File: src/rtl/load_store_unit.sv
// MIPS32 memory-access stage: runs one load or store per start over a req/ack
// data-memory handshake, with byte-lane steering, load extension, misalignment and timeout flags.
module load_store_unit #(
  parameter int TIMEOUT_CYCLES = 255
) (
  input  logic        clk,
  input  logic        reset,
  input  logic        start,
  input  logic [5:0]  opcode,
  input  logic [31:0] addr,
  input  logic [31:0] store_data,
  output logic        busy,
  output logic        done,
  output logic [31:0] load_result,
  output logic        misaligned,
  output logic        bus_error,
  output logic        mem_req,
  output logic        mem_we,
  output logic [31:0] mem_addr,
  output logic [3:0]  mem_be,
  output logic [31:0] mem_wdata,
  input  logic [31:0] mem_rdata,
  input  logic        mem_ack
);

  localparam logic [5:0] OP_LB  = 6'h20;
  localparam logic [5:0] OP_LH  = 6'h21;
  localparam logic [5:0] OP_LW  = 6'h23;
  localparam logic [5:0] OP_LBU = 6'h24;
  localparam logic [5:0] OP_LHU = 6'h25;
  localparam logic [5:0] OP_SB  = 6'h28;
  localparam logic [5:0] OP_SH  = 6'h29;
  localparam logic [5:0] OP_SW  = 6'h2b;

  localparam int CNT_W = $clog2(TIMEOUT_CYCLES + 1);
  localparam logic [CNT_W-1:0] CNT_LAST = CNT_W'(TIMEOUT_CYCLES - 1);

  typedef enum logic [1:0] {S_IDLE, S_ACCESS, S_DONE, S_FAULT} state_t;

  state_t            state_q, state_d;
  logic [CNT_W-1:0]  cnt_q, cnt_d;
  logic [5:0]        op_q, op_d;
  logic [1:0]        lane_q, lane_d;
  logic              busy_q, busy_d;
  logic              done_q, done_d;
  logic [31:0]       load_result_q, load_result_d;
  logic              misaligned_q, misaligned_d;
  logic              bus_error_q, bus_error_d;
  logic              mem_req_q, mem_req_d;
  logic              mem_we_q, mem_we_d;
  logic [31:0]       mem_addr_q, mem_addr_d;
  logic [3:0]        mem_be_q, mem_be_d;
  logic [31:0]       mem_wdata_q, mem_wdata_d;

  function automatic logic is_valid_op(input logic [5:0] op);
    return (op == OP_LB) || (op == OP_LH) || (op == OP_LW) || (op == OP_LBU) ||
           (op == OP_LHU) || (op == OP_SB) || (op == OP_SH) || (op == OP_SW);
  endfunction

  function automatic logic is_store(input logic [5:0] op);
    return (op == OP_SB) || (op == OP_SH) || (op == OP_SW);
  endfunction

  function automatic logic is_misaligned(input logic [5:0] op, input logic [1:0] lo);
    logic half, word;
    half = (op == OP_LH) || (op == OP_LHU) || (op == OP_SH);
    word = (op == OP_LW) || (op == OP_SW);
    return (half && lo[0]) || (word && (lo != 2'b00));
  endfunction

  function automatic logic [3:0] calc_be(input logic [5:0] op, input logic [1:0] lo);
    case (op)
      OP_SB:   return 4'b0001 << lo;
      OP_SH:   return lo[1] ? 4'b1100 : 4'b0011;
      default: return 4'b1111;
    endcase
  endfunction

  function automatic logic [31:0] calc_wdata(input logic [5:0] op, input logic [31:0] d);
    case (op)
      OP_SB:   return {4{d[7:0]}};
      OP_SH:   return {2{d[15:0]}};
      OP_SW:   return d;
      default: return 32'h0;
    endcase
  endfunction

  function automatic logic [31:0] extend_load(input logic [5:0] op, input logic [1:0] lo,
                                              input logic [31:0] rd);
    logic [7:0]  b;
    logic [15:0] h;
    b = rd[{lo, 3'b000} +: 8];
    h = lo[1] ? rd[31:16] : rd[15:0];
    case (op)
      OP_LB:   return {{24{b[7]}}, b};
      OP_LBU:  return {24'h0, b};
      OP_LH:   return {{16{h[15]}}, h};
      OP_LHU:  return {16'h0, h};
      default: return rd;
    endcase
  endfunction

  always_comb begin
    state_d       = state_q;
    cnt_d         = cnt_q;
    op_d          = op_q;
    lane_d        = lane_q;
    done_d        = 1'b0;
    misaligned_d  = 1'b0;
    bus_error_d   = 1'b0;
    load_result_d = load_result_q;
    mem_req_d     = mem_req_q;
    mem_we_d      = mem_we_q;
    mem_addr_d    = mem_addr_q;
    mem_be_d      = mem_be_q;
    mem_wdata_d   = mem_wdata_q;
    case (state_q)
      S_IDLE: begin
        if (start && is_valid_op(opcode)) begin
          if (is_misaligned(opcode, addr[1:0])) begin
            state_d      = S_FAULT;
            done_d       = 1'b1;
            misaligned_d = 1'b1;
          end else begin
            state_d     = S_ACCESS;
            cnt_d       = '0;
            op_d        = opcode;
            lane_d      = addr[1:0];
            mem_req_d   = 1'b1;
            mem_we_d    = is_store(opcode);
            mem_addr_d  = {addr[31:2], 2'b00};
            mem_be_d    = calc_be(opcode, addr[1:0]);
            mem_wdata_d = calc_wdata(opcode, store_data);
          end
        end
      end
      S_ACCESS: begin
        // An ack on the final counted cycle still wins over the timeout.
        if (mem_ack) begin
          state_d   = S_DONE;
          mem_req_d = 1'b0;
          done_d    = 1'b1;
          if (!is_store(op_q)) load_result_d = extend_load(op_q, lane_q, mem_rdata);
        end else if (cnt_q == CNT_LAST) begin
          state_d     = S_DONE;
          mem_req_d   = 1'b0;
          done_d      = 1'b1;
          bus_error_d = 1'b1;
        end else begin
          cnt_d = cnt_q + 1'b1;
        end
      end
      S_DONE:  state_d = S_IDLE;
      S_FAULT: state_d = S_IDLE;
      default: state_d = S_IDLE;
    endcase
    busy_d = (state_d != S_IDLE);
  end

  always_ff @(posedge clk) begin
    if (reset) begin
      state_q       <= S_IDLE;
      cnt_q         <= '0;
      op_q          <= '0;
      lane_q        <= '0;
      busy_q        <= 1'b0;
      done_q        <= 1'b0;
      load_result_q <= '0;
      misaligned_q  <= 1'b0;
      bus_error_q   <= 1'b0;
      mem_req_q     <= 1'b0;
      mem_we_q      <= 1'b0;
      mem_addr_q    <= '0;
      mem_be_q      <= '0;
      mem_wdata_q   <= '0;
    end else begin
      state_q       <= state_d;
      cnt_q         <= cnt_d;
      op_q          <= op_d;
      lane_q        <= lane_d;
      busy_q        <= busy_d;
      done_q        <= done_d;
      load_result_q <= load_result_d;
      misaligned_q  <= misaligned_d;
      bus_error_q   <= bus_error_d;
      mem_req_q     <= mem_req_d;
      mem_we_q      <= mem_we_d;
      mem_addr_q    <= mem_addr_d;
      mem_be_q      <= mem_be_d;
      mem_wdata_q   <= mem_wdata_d;
    end
  end

  assign busy        = busy_q;
  assign done        = done_q;
  assign load_result = load_result_q;
  assign misaligned  = misaligned_q;
  assign bus_error   = bus_error_q;
  assign mem_req     = mem_req_q;
  assign mem_we      = mem_we_q;
  assign mem_addr    = mem_addr_q;
  assign mem_be      = mem_be_q;
  assign mem_wdata   = mem_wdata_q;

endmodule

File: config.mk
export PLATFORM = asap7
export DESIGN_NAME = load_store_unit
export DESIGN_NICKNAME = d
export VERILOG_FILES = /design/src/rtl/load_store_unit.sv
export SDC_FILE = /design/constraint.sdc
export NUM_CORES = 1
export LEC_CHECK = 0
export BUFFER_PORTS_ARGS = -buffer_cell BUFx4_ASAP7_75t_R
export CAP_MARGIN = 15
export CORE_UTILIZATION = 40
export CORNER = BC
export CTS_BUF_LIST = BUFx16f_ASAP7_75t_R
export DETAILED_ROUTE_END_ITERATION = 16
export GPL_TIMING_DRIVEN = 0
export HOLD_SLACK_MARGIN = 2.0
export PLACE_DENSITY = 0.72
export SYNTH_ARGS = -nofsm -noshare
export SYNTH_HDL_FRONTEND = slang
export SYNTH_SLANG_ARGS = --single-unit
File: constraint.sdc
# times in ps, capacitances in fF
create_clock -name clk -period 280 [get_ports clk]
set_input_delay 0 -clock clk [delete_from_list [all_inputs] [get_ports clk]]
set_output_delay 0 -clock clk [all_outputs]
set_load 3 [all_outputs]
==> results.py, run 1 <==
metrics = {
    "sta": {
        "finalClockSkew_ps": 3.91,
        "tns_ps": 0,
        "max_slew_margin_pct": 85.1,
        "worst_slew_pin_slew_ps": 47.8,
        "setup_violations": 0,
        "report.final.hold_viol_count": 0,
        "fmax_mhz": 4560,
        "final_max_slew_viol_count": 0,
        "period_share_pct": 78.3,
        "min_period_ps": 219,
        "rsz0062_at_grt": "no",
    },
    "routing": {
        "drt_iter0_drc": 218,
        "drc_errors": 0,
        "detail-route-antenna-nets": 0,
        "via_per_inst": 6.75,
        "route.detailed.wl_per_inst_um": 2.10,
        "dr.pass1.iters": 4,
        "vias": 8226,
        "wl_um": 2560,
    },
    "layout": {
        "layout_common_cells": "BUFx2 (220), BUFx4 (209), DFFHQNx1 (122), INVx1 (121), OA211x2 (78)",
        "fin_util_pct": 61.8,
        "drive_above_1_share_pct": 61.6,
        "final_common_cell": "BUFx2",
        "num_antenna_cells": 0,
        "nets": 1204,
        "area_growth_pct": 52.4,
        "fillers": 985,
    },
    "die": {
        "placementRows": 54,
        "start_util_pct": 40.6,
        "die_area_um2": 279,
        "io_pins": 212,
        "core_area_um2": 213,
        "die_h_um": 16.7,
        "fp.dieW_um": 16.7,
    },
    "logic_synthesis": {
        "syn_inst": 693,
        "synth_cell_types": 39,
        "ys_seq_area_share_pct": 41.1,
        "synth_ff_type": "DFFHQNx1",
        "synth-async-reset-ratio_pct": 0,
        "syn_avg_cell_area_um2": 0.125,
        "synth_warnings": 1,
        "ys_seq_elements": 122,
        "syn-cell-area_um2": 86.6,
    },
    "global_route": {
        "grt_max_degree": 17,
        "grt.total_usage_pct": 11.0,
        "grt_pass1_vias": 7761,
        "grt_pass1_wl_um": 3950,
        "overflow": 0,
    },
    "setup_path": {
        "required_ps": 315,
        "worstSetupEndpointType": "register",
        "crit_arrival_ps": 254,
        "path_max_fanout": 10,
        "crit_path_start_kind": "register",
        "critical_path_class": "register to register",
        "reg2reg_slack_ps": 61,
    },
    "power_and_ir_drop": {
        "switching_share_pct": 24.5,
        "ir_drop_mv": 7.41,
        "power_switching_w": 0.000502,
        "power_frac_clock_pct": 51.4,
        "leakagePower_nw": 94.6,
        "powerDensity_nw_per_um2": 15500,
        "intPower_w": 0.00155,
        "seqPwrFrac_pct": 34.0,
        "power_frac_comb_pct": 14.6,
    },
    "clocking": {
        "numCtsBuffers": 17,
        "clock_path_buffers": 2,
        "cts_tree": "done",
        "cts_htree_levels": 4,
        "clk_latency_ps": 46,
        "clk_pin_slew_ps": 10,
        "ctsResizeCount": 0,
        "root_buffer": "BUFx16f",
        "cts.sinks": 122,
    },
    "status": {
        "status": "completed",
    },
    "place": {
        "portBuffers": 209,
        "dp_hpwl_um": 1840,
        "gp_congestion": 0.607,
    },
    "run": {
        "maxCapViolations": 0,
    },
    "min_path": {
        "min_path_type": "input pin to register",
    },
}
## through the flow
stage	total power (W)	instance area [um^2]	instances	setup WS [ps]	hold WS, ps
final	0.00205	132	1219	60.8	3.77
after CTS	0.00205	132	1219	62.5	2.00
after detailed placement	0.000957	111	1011	61.2	16.3
after global placement	0.000956	111	1011	60.7	15.7
after global routing	0.00209	132	1219	54.4	2.17
after floorplan	0.000850	86.6	694	69.5	-4.73
## synth_stat cells (5+ instances only)
library cell	instances	share of area, %
OR4x1	5	0.59
OR2x2	9	0.91
AO21x1	77	7.8
BUFx3	7	0.71
AOI211x1	5	1.0
INVx1	121	6.1
AO32x1	8	1.1
AND2x2	49	5.0
OA22x2	7	1.2
DFFHQNx1	122	41
OR3x1	11	1.1
AND4x1	5	0.59
OA21x2	59	7.0
AND3x1	26	2.6
BUFx2	44	3.7
NAND2x1	8	0.81
AO221x1	18	3.0
AOI21x1	5	0.67
OA211x2	78	11
## power groups by stage
stage          sequential, W  clock, W  combinational (W)
3_3_place_gp        0.000713         0           0.000243
4_1_cts             0.000696   0.00106           0.000297
6_report            0.000696   0.00105           0.000299
5_1_grt             0.000695   0.00108           0.000309
2_1_floorplan       0.000712         0           0.000138
3_5_place_dp        0.000713         0           0.000244
## layout make-up
type	count	area, um^2	share of cell area (%)
Multi-Input combinational cell	395	41.5	31.5
Sequential cell	122	35.6	27.0
Timing Repair Buffer	385	34.2	25.9
Clock buffer	20	6.42	4.86
Inverter	122	5.35	4.06
Buffer	53	4.05	3.07
Tap cell	108	3.15	2.39
Clock inverter	12	1.60	1.22
Tie cell	2	0.0875	0.0663
## per-layer routing
metal  GRT usage [%]  vias up  wire (um)
M1                 -     3201          -
M2              24.1     4246        922
M6                 0        0          0
M4              4.66      123        340
M3              22.0      656       1210
M5              2.99        0         85
M7                 0        -          0
## flip-flops by register name, summed over array words and instances, names as in the netlist, 2 cells and up
signal,flops
cnt_q,8
lane_q,2
load_result,32
mem_addr,30
mem_be,4
mem_wdata,32
op_q,6
state_q,2
## path summary, 6_finish.rpt
| check | depth (start not counted) | from | endpoint |
|---|---|---|---|
| setup / recovery | 7 | op_q[3]$_SDFFE_PP0P_ | load_result[28]$_SDFFE_PP0P_ |
| hold reg to reg | 1 | cnt_q[7]$_SDFFE_PP0P_ | cnt_q[7]$_SDFFE_PP0P_ |
| hold / removal | 4 | addr[17] | mem_addr[17]$_SDFFE_PP0P_ |
| setup reg to reg | 7 | op_q[3]$_SDFFE_PP0P_ | load_result[28]$_SDFFE_PP0P_ |
## cells by family (layout without fill, tap and decap cells)
kind of cell,Yosys count,count (layout),synth area share [%]
other cells,1,2,0.0505
buf+inv,175,592,10.9
compound gates,266,266,33.9
xor+xnor,2,2,0.404
simple gates,127,127,13.7
flops,122,122,41.1
## what timing repair did
action                    CTS  global route
hold buffers              176             0
setup buffers               0             0
hold endpoints to repair  105             0
## worst max-delay path: stages, from the launching register on
cell	delay, ps
DFFHQNx1	42
INVx1	12
AND4x1	23
OA21x2	19
OR3x1	29
AO211x2	32
BUFx2	27
OA21x2	21
Note: power is estimated with default switching activity, not from simulation.
==> run 2: changes to the inputs <==
ABC_AREA = 1   (was not set)
PLACE_DENSITY = 0.73   (was 0.72)
clock period = 200 ps   (was 280 ps; I/O delays follow)
==> results.py, run 2 <==
metrics = {
    "global_route": {
        "overflow": 0,
        "grt_pass1_vias": 8775,
        "use_m2_pct": 23.9,
        "grt_max_degree": 17,
        "busiest_layer": "M2",
        "m4_usage_pct": 4.35,
        "grt_pass1_wl_um": 4450,
        "m3_usage_pct": 21.6,
        "grt.total_usage_pct": 10.7,
    },
    "min_path": {
        "min_path_type": "input pin to register",
    },
    "logic_synthesis": {
        "synth_warnings": 1,
        "synth.area.top_cells": "DFFHQNx1 (35%), AOI21x1 (15%), OAI21x1 (7.9%)",
        "syn_inst": 851,
        "synth_top_area_share_pct": 34.9,
        "yosysTopAreaCell": "DFFHQNx1",
        "ys_seq_area_share_pct": 34.9,
        "synthTopCellsByCount": "INVx1 (164), AOI21x1 (130), DFFHQNx1 (122)",
        "syn-cell-area_um2": 102,
        "synth.most_common_cell": "INVx1",
        "syn_avg_cell_area_um2": 0.120,
        "synth_ff_type": "DFFHQNx1",
        "synth_cell_types": 31,
        "synth-async-reset-ratio_pct": 0,
        "ys_seq_elements": 122,
    },
    "die": {
        "die_h_um": 18.0,
        "core_area_um2": 249,
        "fp.dieW_um": 18.0,
        "placementRows": 58,
        "die_area_um2": 322,
        "start_util_pct": 41.0,
        "io_pins": 212,
    },
    "place": {
        "gp_congestion": 0.554,
        "dp_hpwl_um": 1970,
        "placement.cell_area_um2": 126,
        "portBuffers": 208,
    },
    "sta": {
        "final_max_slew_viol_count": 0,
        "max_slew_margin_pct": 73.8,
        "worst_slew_pin_slew_ps": 84.0,
        "min_period_ps": 194,
        "setup_violations": 0,
        "period_share_pct": 97.0,
        "rsz0062_at_grt": "no",
        "finalClockSkew_ps": 4.79,
        "report.final.hold_viol_count": 0,
        "fmax_mhz": 5160,
        "tns_ps": 0,
    },
    "routing": {
        "drc_errors": 0,
        "dr.pass1.iters": 4,
        "wl_um": 2920,
        "detail-route-antenna-nets": 0,
        "drt_iter0_drc": 92,
        "route.detailed.wl_per_inst_um": 1.98,
        "vias": 9230,
        "via_per_inst": 6.26,
    },
    "setup_path": {
        "required_ps": 237,
        "worst-path-buf-inv": 3,
        "crit_path_start_kind": "register",
        "worst_path_max_delay_cell": "DFFHQNx1",
        "cp_top_family": "buffers and inverters",
        "worstSetupEndpointType": "register",
        "worstPathCellList": "AND3x1 > INVx1 > AOI21x1 > NAND2x2 > BUFx3 > AOI21x1 > BUFx2",
        "critPathMostFrequentCell": "AOI21x1",
        "path_max_fanout": 10,
        "reg2reg_slack_ps": 6,
        "critical_path_class": "register to register",
        "crit_arrival_ps": 231,
        "slowest_delay_ps": 43,
    },
    "status": {
        "status": "completed",
    },
    "clocking": {
        "clk_latency_ps": 47,
        "numCtsBuffers": 17,
        "root_buffer": "BUFx16f",
        "clk_pin_slew_ps": 9,
        "cts.sinks": 122,
        "cts_htree_levels": 4,
        "clock_path_buffers": 2,
        "cts_tree": "done",
    },
    "layout": {
        "final_common_cell": "BUFx2",
        "fin_util_pct": 62.0,
        "final_area_um2": 154,
        "fillers": 1125,
        "area_growth_pct": 51.3,
        "drive_above_1_share_pct": 46.3,
        "layout_common_cells": "BUFx2 (287), BUFx4 (210), INVx1 (161), AOI21x1 (130), DFFHQNx1 (120)",
        "nets": 1451,
        "num_antenna_cells": 0,
    },
    "run": {
        "maxCapViolations": 0,
    },
    "power_and_ir_drop": {
        "ir_drop_mv": 11.8,
        "powerDensity_nw_per_um2": 19300,
        "leakagePower_nw": 101,
    },
}
==> run 2: changes by cell type in the layout (fill, tap and decap cells not counted), moves of 19 or more <==
cell,before,now
BUFx2,220,287
NOR2x1,4,61
NAND3x1,0,19
AOI21x1,5,130
NAND2x1,8,55
INVx1,121,161
OA21x2,59,12
OA211x2,78,1
OAI21x1,3,69
AND2x2,49,28
==> run 2: cell families (layout without fill, tap and decap cells) <==
group / Yosys count / in the layout / synth area share [%]
AOI/OAI and AO/OA: 302 / 302 / 32.8
other: 1 / 2 / 0.0430
and+or+nand+nor: 209 / 210 / 20.2
xor gates and xnor gates: 1 / 1 / 0.158
buffers and inverters: 216 / 721 / 11.8
DFF: 122 / 122 / 34.9
==> run 2: timing repair <==
action,in CTS,in global routing
endpoints found under the hold margin,112,20
hold buffers,242,20
resized for setup,12,6
pin swaps,0,1
setup buffers,0,3
gates cloned,0,1
endpoints found under the setup margin,27,43
==> run 2: path summary, 6_finish.rpt <==
check                             from                   endpoint  depth (start not counted)
max              state_q[0]$_SDFF_PP0_  mem_addr[21]$_SDFFE_PP0P_                          7
min                            addr[1]     lane_q[1]$_SDFFE_PP0P_                          5
max reg2reg      state_q[0]$_SDFF_PP0_  mem_addr[21]$_SDFFE_PP0P_                          7
min reg2reg  mem_addr[16]$_SDFFE_PP0P_  mem_addr[16]$_SDFFE_PP0P_                          1
==> run 2: report_power, final <==
part | total (W) | internal, W | switching (W)
Clock | 0.00148 | 0.000953 | 0.000528
Sequential | 0.000980 | 0.000964 | 0.0000161
Combinational | 0.000508 | 0.000266 | 0.000242
Total | 0.00297 | 0.00218 | 0.000786
==> run 2: per-layer routing <==
layer | up-vias | share of wire (%) | routed length, um
M2 | 4762 | 36 | 1060
M6 | 0 | 0 | 0
M7 | - | 0 | 0
M4 | 118 | 12 | 341
M1 | 3704 | - | -
M3 | 646 | 49 | 1440
M5 | 0 | 2.9 | 84
==> run 2: tightest hold or removal path, stage by stage <==
cell	delay, ps
BUFx2	11
BUFx4	18
INVx1	10
AO21x1	15
NOR2x1	6
==> run 2: per-stage QoR <==
stage                     hold slack [ps]  power [W]  setup slack, ps  cells
after floorplan                      2.73    0.00124            0.258    852
after global placement               21.1    0.00139            -16.8   1176
after detailed placement             21.3    0.00140            -17.2   1176
after CTS                           -3.21    0.00296             1.10   1450
after global routing                 2.42    0.00303             1.07   1474
final                                3.85    0.00297             6.07   1474
==> run 2: final cells by class <==
| class | count | area, um^2 | area share (%) |
|---|---|---|---|
| Clock buffer | 20 | 6.42 | 4.17 |
| Tie cell | 2 | 0.0875 | 0.0568 |
| Buffer | 51 | 5.00 | 3.25 |
| Tap cell | 116 | 3.38 | 2.20 |
| Sequential cell | 122 | 35.6 | 23.1 |
| Multi-Input combinational cell | 513 | 54.4 | 35.3 |
| Inverter | 165 | 7.29 | 4.73 |
| Clock inverter | 12 | 1.21 | 0.786 |
| Timing Repair Buffer | 473 | 40.6 | 26.4 |
==> run 3: changes to the inputs <==
CTS_BUF_LIST = BUFx8_ASAP7_75t_R   (was BUFx16f_ASAP7_75t_R)
SETUP_SLACK_MARGIN = 15.0   (was not set)
==> results.py, run 3 (synthesized netlist as in run 2, its figures left out) <==
metrics = {
    "status": {
        "status": "completed",
    },
    "setup_path": {
        "crit_path_start_kind": "register",
        "critical_path_class": "register to register",
        "worstSetupEndpointType": "register",
        "r2r_cells": 7,
        "required_ps": 241,
        "path_max_fanout": 10,
        "crit_start": "state_q[0]$_SDFF_PP0_",
        "r2r_start": "state_q[0]$_SDFF_PP0_",
        "timing.rr.end": "mem_addr[13]$_SDFFE_PP0P_",
        "crit_arrival_ps": 221,
        "reg2reg_slack_ps": 20,
    },
    "layout": {
        "nets": 1474,
        "area_growth_pct": 51.7,
        "fin_cells": 1497,
        "num_antenna_cells": 0,
        "drive_above_1_share_pct": 47.4,
        "layout_common_cells": "BUFx2 (296), BUFx4 (210), INVx1 (161), AOI21x1 (130), DFFHQNx1 (120)",
        "final_common_cell": "BUFx2",
        "final_area_um2": 154,
    },
    "place": {
        "portBuffers": 208,
        "gp_congestion": 0.568,
        "dpl.cell_count": 1176,
        "dp_hpwl_um": 1980,
        "preCtsSetupSlack_ps": -14.1,
        "placement.cell_area_um2": 127,
    },
    "routing": {
        "route.detailed.wl_per_inst_um": 1.96,
        "via_per_inst": 6.29,
        "vias": 9423,
        "detail-route-antenna-nets": 0,
        "drc_errors": 0,
        "drt_iter0_drc": 135,
        "dr.pass1.iters": 5,
        "wl_um": 2930,
    },
    "sta": {
        "fin_ws_ps": 20.5,
        "rsz0062_at_grt": "yes",
        "finalClockSkew_ps": 5.22,
        "max_slew_margin_pct": 75.6,
        "final_max_slew_viol_count": 0,
        "min_period_ps": 180,
        "report.final.hold_viol_count": 0,
        "fmax_mhz": 5570,
        "period_share_pct": 89.8,
        "holdWs_ps": 1.63,
        "setup_violations": 0,
        "worst_slew_pin_slew_ps": 78.0,
    },
    "min_path": {
        "holdPathStages": 6,
        "whs_endpoint": "mem_wdata[7]$_SDFFE_PP0P_",
        "hp-start": "store_data[7]",
        "min_path_type": "input pin to register",
    },
    "clocking": {
        "numCtsBuffers": 17,
        "cts_htree_levels": 4,
        "clk_pin_slew_ps": 14,
        "cts.sinks": 122,
        "clk_latency_ps": 50,
        "root_buffer": "BUFx8",
        "clock_path_buffers": 2,
        "cts_tree": "done",
    },
    "global_route": {
        "overflow": 0,
        "grt_pass1_vias": 9011,
        "grt.total_usage_pct": 10.8,
        "grt_max_degree": 17,
        "grt_pass1_wl_um": 4490,
    },
    "die": {
        "start_util_pct": 41.0,
        "die_area_um2": 322,
        "die_h_um": 18.0,
        "fp.dieW_um": 18.0,
        "core_area_um2": 249,
        "io_pins": 212,
        "placementRows": 58,
    },
    "power_and_ir_drop": {
        "powerDensity_nw_per_um2": 15700,
        "ir_drop_mv": 6.41,
        "finalPower_w": 0.00242,
        "leakagePower_nw": 99.7,
    },
    "run": {
        "maxCapViolations": 0,
    },
}
[run 3: cell count changes in the layout (fill, tap and decap cells not counted), sizes merged]
cell,change
INV,-3
CKINVDC,+6
BUF,+21
NAND2,-1
[run 3: where the power goes]
| part | internal (W) | switching, W | leakage, nW |
|---|---|---|---|
| sequential | 0.000958 | 0.0000162 | 20.2 |
| combinational | 0.000275 | 0.000244 | 75.7 |
| clock | 0.000446 | 0.000477 | 3.90 |
| total | 0.00168 | 0.000738 | 99.7 |
[run 3: through the flow]
step | setup TNS, ps | util, %
after CTS | 0 | 60.8
after detailed placement | -849 | 50.9
after global routing | 0 | 62.1
after floorplan | 0 | -
final | 0 | 62.1
after global placement | -729 | 50.9
[run 3: area by class of cell]
cell class	instances	area, um^2
fillers	1162	94.2
multi-input cells	512	54.4
repair buffers	497	42.7
flip-flops and latches	122	35.6
inverters	165	7.29
plain buffers	51	5.16
well taps	116	3.38
clock buffers	17	2.97
clock inverters	15	2.87
tie cells	2	0.0875
[run 3: routing by layer]
metal / up-vias / global-route usage, % / part of all wire (%) / wire [um]
M7: - / 0 / 0 / 0
M6: 0 / 0 / 0 / 0
M5: 0 / 2.52 / 3.1 / 90
M4: 112 / 4.37 / 12 / 349
M3: 641 / 22.0 / 50 / 1470
M2: 4921 / 23.7 / 35 / 1020
M1: 3749 / - / - / -
[run 3: how the worst max path moves through the flow]
| stage | end | depth (start not counted) | slack [ps] |
|---|---|---|---|
| 2_1_floorplan | load_result[21]$_SDFFE_PP0P_ | 8 | 15 |
| 3_3_place_gp | mem_addr[13]$_SDFFE_PP0P_ | 10 | -13 |
| 3_5_place_dp | op_q[4]$_SDFFE_PP0P_ | 9 | -14 |
| 4_1_cts | load_result[28]$_SDFFE_PP0P_ | 8 | 16 |
| 5_1_grt | load_result[13]$_SDFFE_PP0P_ | 8 | 14 |
| 6_report | mem_addr[13]$_SDFFE_PP0P_ | 7 | 20 |
[run 3: what timing repair did]
action | in CTS | in global routing
hold endpoints to repair | 113 | 28
setup buffers | 7 | 10
gates resized for setup | 11 | 7
hold buffers | 244 | 28
endpoints found under the setup margin | 59 | 35
pin swaps | 2 | 2
[run 3: worst max-delay path, cell delays in order, from the launching register on]
cell      delay [ps]
DFFHQNx1          45
AND3x1            25
INVx1             10
AOI21x1           16
NAND2x2           12
BUFx3             21
BUFx3             26
AOI21x1           12
